<file path="src/rtl/pipeline_pkg.sv">
// Shared pipeline control types: hazard cause encoding, forwarding selects and
// the register-match helper used by the stall and forwarding logic.
package pipeline_pkg;

  typedef enum logic [1:0] {
    ST_RUN        = 2'd0,
    ST_LOAD_STALL = 2'd1,
    ST_MEM_WAIT   = 2'd2,
    ST_REDIRECT   = 2'd3
  } hz_state_e;

  localparam logic [1:0] FWD_RF  = 2'b00;
  localparam logic [1:0] FWD_WB  = 2'b01;
  localparam logic [1:0] FWD_MEM = 2'b10;

  // x0 is hardwired zero, so a write to it never produces a dependency.
  function automatic logic reg_match(input logic       wr_en,
                                     input logic [4:0] rd,
                                     input logic [4:0] rs);
    return wr_en && (rd != 5'd0) && (rd == rs);
  endfunction

endpackage

</file>
<file path="src/rtl/forward_unit.sv">
// ALU operand bypass select for one execute-stage source register.
module forward_unit
  import pipeline_pkg::*;
(
  input  logic [4:0] e_rs,
  input  logic [4:0] m_rd,
  input  logic       m_regwren,
  input  logic [4:0] w_rd,
  input  logic       w_regwren,
  output logic [1:0] fwd
);

  // Memory stage holds the younger result, so it wins over writeback.
  always_comb begin
    fwd = FWD_RF;
    if (reg_match(m_regwren, m_rd, e_rs)) begin
      fwd = FWD_MEM;
    end else if (reg_match(w_regwren, w_rd, e_rs)) begin
      fwd = FWD_WB;
    end else begin
      fwd = FWD_RF;
    end
  end

endmodule

</file>
<file path="src/rtl/hazard_ctrl.sv">
// Pipeline hazard controller: per-cycle stall/flush/enable generation, operand
// forwarding, cause history, saturating performance counters and wait timeout.
module hazard_ctrl
  import pipeline_pkg::*;
#(
  parameter int TIMEOUT_CYC = 256,
  parameter int CNT_W       = 32
) (
  input  logic             clk,
  input  logic             reset,
  input  logic [4:0]       d_rs1,
  input  logic [4:0]       d_rs2,
  input  logic             d_uses_rs1,
  input  logic             d_uses_rs2,
  input  logic [4:0]       e_rs1,
  input  logic [4:0]       e_rs2,
  input  logic [4:0]       e_rd,
  input  logic             e_memren,
  input  logic             e_br_taken,
  input  logic [4:0]       m_rd,
  input  logic             m_regwren,
  input  logic [4:0]       w_rd,
  input  logic             w_regwren,
  input  logic             dmem_req,
  input  logic             dmem_ready,
  output logic             pc_wren,
  output logic             ifid_wren,
  output logic             idex_wren,
  output logic             exmem_wren,
  output logic             memwb_wren,
  output logic             ifid_flush,
  output logic             idex_flush,
  output logic [1:0]       fwd_a,
  output logic [1:0]       fwd_b,
  output logic [1:0]       state,
  output logic [CNT_W-1:0] stall_cnt,
  output logic [CNT_W-1:0] flush_cnt,
  output logic             timeout_err
);

  localparam int                WAIT_W    = $clog2(TIMEOUT_CYC + 1);
  localparam logic [WAIT_W-1:0] WAIT_MAX  = WAIT_W'(TIMEOUT_CYC);
  localparam logic [WAIT_W-1:0] WAIT_LAST = WAIT_W'(TIMEOUT_CYC - 1);
  localparam logic [CNT_W-1:0]  CNT_MAX   = {CNT_W{1'b1}};

  logic              mem_wait_s;
  logic              redirect_s;
  logic              load_use_s;
  hz_state_e         cause_s;
  logic [1:0]        fwd_a_s;
  logic [1:0]        fwd_b_s;
  hz_state_e         state_r;
  logic              redir_pend_r;
  logic [CNT_W-1:0]  stall_cnt_r;
  logic [CNT_W-1:0]  flush_cnt_r;
  logic [WAIT_W-1:0] wait_cnt_r;
  logic              timeout_err_r;

  forward_unit u_fwd_a (
    .e_rs      (e_rs1),
    .m_rd      (m_rd),
    .m_regwren (m_regwren),
    .w_rd      (w_rd),
    .w_regwren (w_regwren),
    .fwd       (fwd_a_s)
  );

  forward_unit u_fwd_b (
    .e_rs      (e_rs2),
    .m_rd      (m_rd),
    .m_regwren (m_regwren),
    .w_rd      (w_rd),
    .w_regwren (w_regwren),
    .fwd       (fwd_b_s)
  );

  // Cause evaluation; a redirect seen while frozen stays pending until the wait ends.
  always_comb begin
    mem_wait_s = dmem_req && !dmem_ready;
    redirect_s = e_br_taken || redir_pend_r;
    load_use_s = e_memren && (e_rd != 5'd0) &&
                 ((d_uses_rs1 && (d_rs1 == e_rd)) || (d_uses_rs2 && (d_rs2 == e_rd)));
    if (mem_wait_s) begin
      cause_s = ST_MEM_WAIT;
    end else if (redirect_s) begin
      cause_s = ST_REDIRECT;
    end else if (load_use_s) begin
      cause_s = ST_LOAD_STALL;
    end else begin
      cause_s = ST_RUN;
    end
  end

  // Zero-latency stage enables, bubbles and forwarding selects.
  always_comb begin
    pc_wren    = 1'b0;
    ifid_wren  = 1'b0;
    idex_wren  = 1'b0;
    exmem_wren = 1'b0;
    memwb_wren = 1'b0;
    ifid_flush = 1'b0;
    idex_flush = 1'b0;
    fwd_a      = FWD_RF;
    fwd_b      = FWD_RF;
    if (reset) begin
      pc_wren    = 1'b0;
      idex_flush = 1'b0;
    end else begin
      fwd_a = fwd_a_s;
      fwd_b = fwd_b_s;
      case (cause_s)
        ST_MEM_WAIT: begin
          pc_wren = 1'b0;
        end
        ST_REDIRECT: begin
          {pc_wren, ifid_wren, idex_wren, exmem_wren, memwb_wren} = 5'b11111;
          ifid_flush = 1'b1;
          idex_flush = 1'b1;
        end
        ST_LOAD_STALL: begin
          {pc_wren, ifid_wren, idex_wren, exmem_wren, memwb_wren} = 5'b00111;
          idex_flush = 1'b1;
        end
        ST_RUN: begin
          {pc_wren, ifid_wren, idex_wren, exmem_wren, memwb_wren} = 5'b11111;
        end
        default: begin
          {pc_wren, ifid_wren, idex_wren, exmem_wren, memwb_wren} = 5'b00000;
        end
      endcase
    end
  end

  // Cause history, pending redirect and saturating performance counters.
  always_ff @(posedge clk) begin
    if (reset) begin
      state_r      <= ST_RUN;
      redir_pend_r <= 1'b0;
      stall_cnt_r  <= {CNT_W{1'b0}};
      flush_cnt_r  <= {CNT_W{1'b0}};
    end else begin
      state_r      <= cause_s;
      redir_pend_r <= mem_wait_s && redirect_s;
      if (((cause_s == ST_LOAD_STALL) || (cause_s == ST_MEM_WAIT)) && (stall_cnt_r != CNT_MAX)) begin
        stall_cnt_r <= stall_cnt_r + CNT_W'(1);
      end
      if ((cause_s == ST_REDIRECT) && (flush_cnt_r != CNT_MAX)) begin
        flush_cnt_r <= flush_cnt_r + CNT_W'(1);
      end
    end
  end

  // Consecutive memory-wait tracking; the error flag is sticky until reset.
  always_ff @(posedge clk) begin
    if (reset) begin
      wait_cnt_r    <= {WAIT_W{1'b0}};
      timeout_err_r <= 1'b0;
    end else if (mem_wait_s) begin
      if (wait_cnt_r != WAIT_MAX) begin
        wait_cnt_r <= wait_cnt_r + WAIT_W'(1);
      end
      if (wait_cnt_r >= WAIT_LAST) begin
        timeout_err_r <= 1'b1;
      end
    end else begin
      wait_cnt_r <= {WAIT_W{1'b0}};
    end
  end

  assign state       = state_r;
  assign stall_cnt   = stall_cnt_r;
  assign flush_cnt   = flush_cnt_r;
  assign timeout_err = timeout_err_r;

endmodule

</file>
<file path="config.mk">
export PLATFORM = ihp-sg13g2
export DESIGN_NAME = hazard_ctrl
export DESIGN_NICKNAME = d
export VERILOG_FILES = /design/src/rtl/pipeline_pkg.sv /design/src/rtl/forward_unit.sv /design/src/rtl/hazard_ctrl.sv
export SDC_FILE = /design/constraint.sdc
export NUM_CORES = 1
export LEC_CHECK = 0
export ABC_AREA = 1
export BUFFER_PORTS_ARGS = -buffer_cell sg13g2_buf_2
export CAP_MARGIN = 10
export CORE_ASPECT_RATIO = 0.8
export CORE_UTILIZATION = 55
export CTS_CLUSTER_DIAMETER = 150
export DETAILED_ROUTE_END_ITERATION = 16
export GPL_ROUTABILITY_DRIVEN = 0
export PLACE_DENSITY_LB_ADDON = 0.1
export SYNTH_ARGS = -nofsm -noshare
export SYNTH_HDL_FRONTEND = slang
export SYNTH_SLANG_ARGS = --single-unit
</file>
<file path="constraint.sdc">
create_clock -name clk -period 2.9 [get_ports clk]
set_input_delay 0.87 -clock clk [delete_from_list [all_inputs] [get_ports clk]]
set_output_delay 0.87 -clock clk [all_outputs]
set_load 0.1 [all_outputs]
</file>
; Word level (Yosys, flattened, before mapping)
; Cells that the tools add are included.
[word_totals]
reg_bits = 77
in_bits = 45
elab_cells = 70
[op_classes]
n_addsub = 3
n_lt_le_gt_ge = 1
eq_ne = 12
n_mux = 19
n_bitwise = 1
reduce_logical = 28
[op_table]
columns = cell, n
row1 = "adder 32 x 1 -> 32 bit, second input constant", 2
row2 = "!= test 32 bit, second input constant", 2
row3 = equality test 5 bit, 6
row4 = nonzero test 5 bit, 3
row5 = logical AND 1 bit, 14
row6 = 2-to-1 mux 1 bit, 12
row7 = 2-to-1 mux 2 bit, 6
row8 = "adder 9 x 1 -> 9 bit, second input constant", 1
row9 = ">= comparator 9 x 8 -> 1 bit, second input constant", 1
row10 = "!= test 9 bit, second input constant", 1
row11 = OR reduction 2 bit, 4
row12 = "equality test 2 bit, second input constant", 2
row13 = logical OR 1 bit, 3
row14 = OR reduction 3 bit, 1
row15 = "equality test 2 x 1 -> 1 bit, second input constant", 1
row16 = logical NOT 2 bit, 1
row17 = case mux 1 bit (2 select lines), 1
row18 = AND reduction 2 bit, 1
row19 = logical NOT 1 bit, 1
row20 = NOT 1 bit, 1

; Longest topological paths before layout
; Gate-level depths: netlist of run 1.
[logic_depth]
ltp_word = 11
depth_mapped = 26
depth_no_buf = 25

; Cells and area by module
; A second synthesis of run 1 with hierarchy kept.
[hier_totals]
hier_cells = 644
hier_area_um2 = 8729.0
[by_module_without_submodules]
columns = mod, n_inst, cells_per_inst, area_per_inst_um2, seq_area_each_um2
row1 = hazard_ctrl, 1, 560, 8021.5, 3772.1
row2 = forward_unit, 2, 42, 353.8, 0.0

; Worst setup path before layout of run 1
; Ideal clock, no wire load.
[synth_path]
path_kind = input-to-output
start = in dmem_req
end = out pc_wren
arrival_ns = 2.747
t_required_ns = 2.030
setup_slack_ns = -0.717
stages = 10
path_buffers = 3
path_cell_list = nor2b_1 -> inv_1 -> nand4_1 -> nor2b_1 -> nor2_1 -> inv_1 -> buf_1 -> buf_1 -> nor2_1 -> buf_1
[synth_between]
elab_chain_len = 6
[synth_rtl]
columns = item, line
row1 = "start, declared", hazard_ctrl.sv:24  ; input logic dmem_req,
row2 = logical AND 1 bit (*), hazard_ctrl.sv:79  ; mem_wait_s = dmem_req && !dmem_ready;
row3 = 2-to-1 mux 2 bit (*), hazard_ctrl.sv:83  ; if (mem_wait_s) begin
row4 = "equality test 2 x 1 -> 1 bit, or another cell as far along", hazard_ctrl.sv:111  ; case (cause_s)
row5 = OR reduction 2 bit (no line), -
row6 = case mux 1 bit (2 select lines) (*), hazard_ctrl.sv:111
row7 = 2-to-1 mux 1 bit (*), hazard_ctrl.sv:105  ; if (reset) begin
row8 = "end, declared", hazard_ctrl.sv:26  ; output logic pc_wren,
; Mark *: on every way between the ends. The rest lies on a longest branch, timed or not.

; Worst setup path in the final report of run 1
[layout_path]
start = reg stall_cnt_r[1] (netlist: stall_cnt[1])
end = reg stall_cnt_r[22] (netlist: stall_cnt[22])
[layout_between]
elab_chain_len = 2
[layout_rtl]
columns = item, line
row1 = "start, declared", hazard_ctrl.sv:54  ; logic [CNT_W-1:0] stall_cnt_r;
row2 = "start signal, assigned", hazard_ctrl.sv:139  ; stall_cnt_r <= {CNT_W{1'b0}};
row3 = "start signal, assigned", hazard_ctrl.sv:145  ; stall_cnt_r <= stall_cnt_r + CNT_W'(1);
row4 = branches (longest 2 deep; another with adder 32 x 1 -> 32 bit), -
; Parallel ways; which one is timed is not known.
; A chain may end at the register's enable or synchronous reset.

==> impl_metrics.ini, run 1 <==
[logic_synthesis]
syn_avg_cell_area_um2 = 14.21
synth-seq-area-share_pct = 44.23
yosysWarnings = 1
synth-main-ff-cell = dfrbpq_1
synthTopCellsByArea = dfrbpq_1 (44%), nand2_1 (6.6%), xnor2_1 (6.6%)
synth-seq-cells = 77
synth_cells = 600
synth_area_um2 = 8528
synthDistinctLibCells = 31
synth_top_area_share_pct = 44.23
synth_top_area_cell = dfrbpq_1

[clock_tree]
ctsLongestPathBuffers = 2
h-tree-depth = 4
insertion_delay_ps = 290
root_buffer = buf_8
hold_buffers = 0
path_clk_slew_ps = 30
cts.sinks = 77
cts_tree = done
cts_buffers = 17

[global_route]
antenna_found_initial = 0
grt_pass1_wl_um = 28790
first_global_vias = 4673
grt_max_degree = 17
grt_usage_pct = 9.614
gr-total-overflow = 0

[floorplan]
die_h_um = 146.4
io_pins = 123
rows = 29
die-area_um2 = 25500
tap_cells = 0
core_area_um2 = 15210
dieWidth_um = 174.2
start_util_pct = 56.08

[pwr]
p_per_area_nw_per_um2 = 255.0
seqPwrFrac_pct = 50.5
pwr-share-clk_pct = 40.5
internal_power_uw = 2367
power_switching_share_pct = 18.87
peakVddDrop_uv = 10470
switching_power_uw = 550.7
p_leak_uw = 0.3066
p_comb_share_pct = 9.0

[detailed_routing]
via_per_inst = 5.424
metal4_length_um = 739
num_vias = 4697
drc = 0
wl_per_cell_um = 21.80
firstDrtPassIters = 4
drt-total-wl_um = 18880
wl_metal2_um = 9761
ant_nets = 0
route.metal3.wl_um = 8361
drt_iter0_drc = 270

[setup_path]
rrSetupSlack_ps = 100
crit_path_end_kind = flop
arrival_ps = 2970
rr_worst_depth = 17
worst-endpoint-required_ps = 3060
worstSetupPathType = reg -> reg
cp_max_fo = 8
startpoint_type = flop

[layout]
final_layout_size_suffix_gt1_share_pct = 21.59
n_antenna_cell = 0
areaGrowthSynthToFinish_pct = 34.19
final_cell_mix = buf_2 (131), nand2_1 (78), dfrbpq_1 (77), tiehi (77), buf_1 (63)
mostFrequentLayoutCell = buf_2
nets = 910
layout.cells.non_filler = 866

[timing]
maxSlewHeadroom_pct = 89.11
drv_slew = 0
fin_hold_ws_ps = 274.3
final-hold-violation-count = 0
drv_fanout = 1
worst_pin_slew_ps = 273.1
fin_skew_ps = 7.350
max_freq_mhz = 356.8
fin_crit_sh_pct = 96.64
min_period_ps = 2803
setup-tns-final_ps = 0
finalSetupViolations = 0

[status]
status = finished, violations left
violations = max-fanout violations

[place]
dpl.hpwl_um = 13890
dpl.cell_count = 806
port_buffers = 122

[run]
cap_violations = 0

[min_path]
hold-path-cell-count = 1
min_path_type = reg -> reg
==> critical path, cell delays in order (launching register included) <==
cell and delay [ps]:
dfrbpq_1 230, nand3_1 160, nor3_2 170, nand4_1 220, nor3_2 170, nand4_1 210
nor3_2 150, nand4_1 200, nor3_2 170, nand4_1 140, buf_2 110, nor3_2 110
nand4_1 160, buf_2 150, buf_1 150, nand3_1 60, nand2_1 50, nor2b_1 70
==> synthesized netlist by cell type, types with 4 or more instances <==
cell type and number:
a21oi_1 60, o21ai_1 12, xnor2_1 39, nor2_1 62, nor2b_1 14, xor2_1 20
nor3_2 10, nand2b_1 5, buf_2 5, nor3_1 34, inv_1 62, nor4_1 5
nor2b_2 5, buf_1 21, dfrbpq_1 77, nand4_1 18, nand2_1 78, nand3_1 48
nand2_2 7, and2_1 4
==> cells by family (layout without fill, tap and decap cells) <==
family,count (synthesis),count (layout),synth area share [%]
other,1,77,0.08511
xor gates and xnor gates,59,59,10.04
AOI/OAI and AO/OA,76,76,8.255
buffers and inverters,93,283,7.213
DFF,77,77,44.23
and+or+nand+nor,294,294,30.17
==> what timing repair did <==
item,in CTS,in global routing
setup endpoints to repair,0,48
endpoints found under the hold margin,0,0
setup buffers,0,40
gates resized for setup,0,22
==> power by group through the flow <==
stage          sequential (uW)  combinational [uW]  clock [uW]
5_1_grt                   1480                 282        1240
4_1_cts                   1470                 256        1200
2_1_floorplan             1540                 120           0
3_5_place_dp              1490                 254           0
3_3_place_gp              1490                 248           0
6_report                  1470                 263        1180
==> through the flow <==
stage / power [uW] / setup WS, ps / area [um2] / util (%)
finish: 2918 / 97.41 / 11440 / 75.25
global route: 2996 / -112.0 / 11440 / 75.25
CTS: 2928 / 21.64 / 11080 / 72.84
detailed placement: 1740 / 100.7 / 10310 / 67.81
global placement: 1733 / 156.6 / 10310 / 67.81
floorplan: 1665 / -175.6 / 9105 / -
==> path summary, 6_finish.rpt <==
| check | startpoint | to |
|---|---|---|
| worst max-delay path | stall_cnt[1] | stall_cnt[22] |
| worst max register to register | stall_cnt[1] | stall_cnt[22] |
| worst min-delay path | wait_cnt_r[0] | wait_cnt_r[0] |
| worst min register to register | wait_cnt_r[0] | wait_cnt_r[0] |
==> state kept, by name, summed over array words and instances (netlist names) <==
register,count
stall_cnt,32
flush_cnt,32
timeout_err,1
redir_pend_r,1
wait_cnt_r,9
state,2
==> metal layers <==
metal / global-route usage, % / up-vias / share of wire, %
Metal3: 15.45 / 144 / 44
Metal5: 0 / - / 0.095
Metal2: 23.88 / 2068 / 52
Metal1: - / 2478 / -
Metal4: 0.1441 / 7 / 3.9
==> area by class of cell <==
class                      count  area, um2
inverter                      64      361.1
fill                         696       3763
clock buffer                  17      749.3
timing repair buffer         199       1820
sequential                    77       3772
multi-input combinational    429       4166
clock inverter                 3      16.33
tie                           77      558.8
No activity file was read; power rests on OpenSTA's default activity.
==> run 2: changes to the inputs <==
--- a/config.mk
+++ b/config.mk
@@ -8,11 +8,11 @@
 export ABC_AREA = 1
 export BUFFER_PORTS_ARGS = -buffer_cell sg13g2_buf_2
 export CAP_MARGIN = 10
-export CORE_ASPECT_RATIO = 0.8
+export CORE_ASPECT_RATIO = 0.6
 export CORE_UTILIZATION = 55
 export CTS_CLUSTER_DIAMETER = 150
 export DETAILED_ROUTE_END_ITERATION = 16
-export GPL_ROUTABILITY_DRIVEN = 0
+export GPL_ROUTABILITY_DRIVEN = 1
 export PLACE_DENSITY_LB_ADDON = 0.1
 export SYNTH_ARGS = -nofsm -noshare
 export SYNTH_HDL_FRONTEND = slang
==> impl_metrics.ini, run 2 (synthesis results as in run 1) <==
[status]
status = finished, violations left
violations = max-fanout violations, negative setup slack

[run]
cap_violations = 0

[setup_path]
arrival_ps = 3090
cp_max_fo = 5
worst-endpoint-required_ps = 3070
crit_path_end_kind = flop
startpoint_type = flop
worstSetupPathType = reg -> reg

[detailed_routing]
wl_per_cell_um = 22.47
firstDrtPassIters = 4
drt-total-wl_um = 19640
num_vias = 4837
via_per_inst = 5.534
drt_iter0_drc = 433
ant_nets = 0
drc = 0

[place]
dpl.cell_count = 807
port_buffers = 122
finalWeightedCongestion = 0.6054
dp_slack_ps = 52.17
dpl.hpwl_um = 14790

[timing]
max_freq_mhz = 342.0
fin_crit_sh_pct = 100.8
fin_skew_ps = 10.52
min_period_ps = 2924
final-hold-violation-count = 0
drv_slew = 0
maxSlewHeadroom_pct = 89.82
drv_fanout = 1
setup-tns-final_ps = -23.90
worst_pin_slew_ps = 255.3
finalSetupViolations = 1
setup_ws_ps = -23.90

[layout]
areaGrowthSynthToFinish_pct = 34.85
n_antenna_cell = 0
final_layout_size_suffix_gt1_share_pct = 20.59
layout.cells.non_filler = 874
mostFrequentLayoutCell = buf_2
final_core_util_pct = 75.90
nFillCells = 690
final_cell_mix = buf_2 (126), nand2_1 (78), tiehi (77), buf_1 (77), dfrbpq_1 (75)
nets = 918

[clock_tree]
cts_tree = done
cts.sinks = 77
root_buffer = buf_8
path_clk_slew_ps = 30
cts_buffers = 17
hold_buffers = 0
ctsLongestPathBuffers = 2
h-tree-depth = 4
insertion_delay_ps = 300

[global_route]
first_global_vias = 4772
grt_pass1_wl_um = 29580
antenna_found_initial = 0
gr-total-overflow = 0
grt_usage_pct = 9.782
grt_max_degree = 17

[floorplan]
core_area_um2 = 15150
rows = 25
die-area_um2 = 25730
tap_cells = 0
start_util_pct = 56.29
dieWidth_um = 195.8
die_h_um = 131.5
io_pins = 123

[pwr]
peakVddDrop_uv = 3135
finalPower_uw = 2915
p_leak_uw = 0.3006
p_per_area_nw_per_um2 = 253.5

[min_path]
min_path_type = reg -> reg
run 2: worst paths after layout:
path                 start            end  slack, ps  cells past startpoint
max reg2reg   stall_cnt[2]  stall_cnt[18]        -20                     26
max           stall_cnt[2]  stall_cnt[18]        -20                     26
min          wait_cnt_r[0]  wait_cnt_r[0]        270                      1
min reg2reg  wait_cnt_r[0]  wait_cnt_r[0]        270                      1
run 2: timing repair:
| action | in CTS | in global routing |
|---|---|---|
| setup buffers | 0 | 47 |
| endpoints found under the hold margin | 0 | 0 |
| gates resized for setup | 0 | 9 |
| endpoints found under the setup margin | 0 | 62 |
run 2: metal layers:
metal	up-vias	global-route usage, %	wire [um]
Metal1	2491	-	-
Metal2	2151	22.87	9462
Metal3	195	16.89	9013
Metal4	0	0.01753	1163
Metal5	-	0	0
run 2: critical path: stages (launching register included):
cell and delay (ps):
dfrbpq_1 230, nand3_1 160, nor3_2 140, nand4_1 210, nor3_2 150, nand4_1 190
nor3_2 140, nand4_1 160, buf_1 120, buf_1 80, buf_1 80, buf_1 80
buf_1 80, buf_1 80, buf_1 80, buf_1 60, buf_1 60, buf_1 70
buf_1 80, buf_1 70, buf_1 70, buf_1 70, buf_1 80, xnor2_1 100
nand3_1 60, nand2_1 50, nor2b_1 60
run 2: report_power, final:
group          total [uW]  switching [uW]  internal [uW]
Clock                1180             351            828
Combinational         261             183           77.4
Sequential           1480            14.8           1460
run 2: through the flow:
stage               hold WS, ps  cell area (um2)
finish                    273.6            11500
global route              289.3            11500
CTS                       279.3            11130
detailed placement        269.7            10360
global placement          267.7            10360
floorplan                 251.3             9105
run 2: layout make-up:
| class | count | area, um2 | share of cell area [%] |
|---|---|---|---|
| multi-input cells | 429 | 4159 | 36.16 |
| flip-flops and latches | 77 | 3776 | 32.83 |
| repair buffers | 207 | 1883 | 16.38 |
| clock buffers | 17 | 749.3 | 6.516 |
| tie cells | 77 | 558.8 | 4.860 |
| inverters | 64 | 357.4 | 3.108 |
| clock inverters | 3 | 16.33 | 0.1420 |
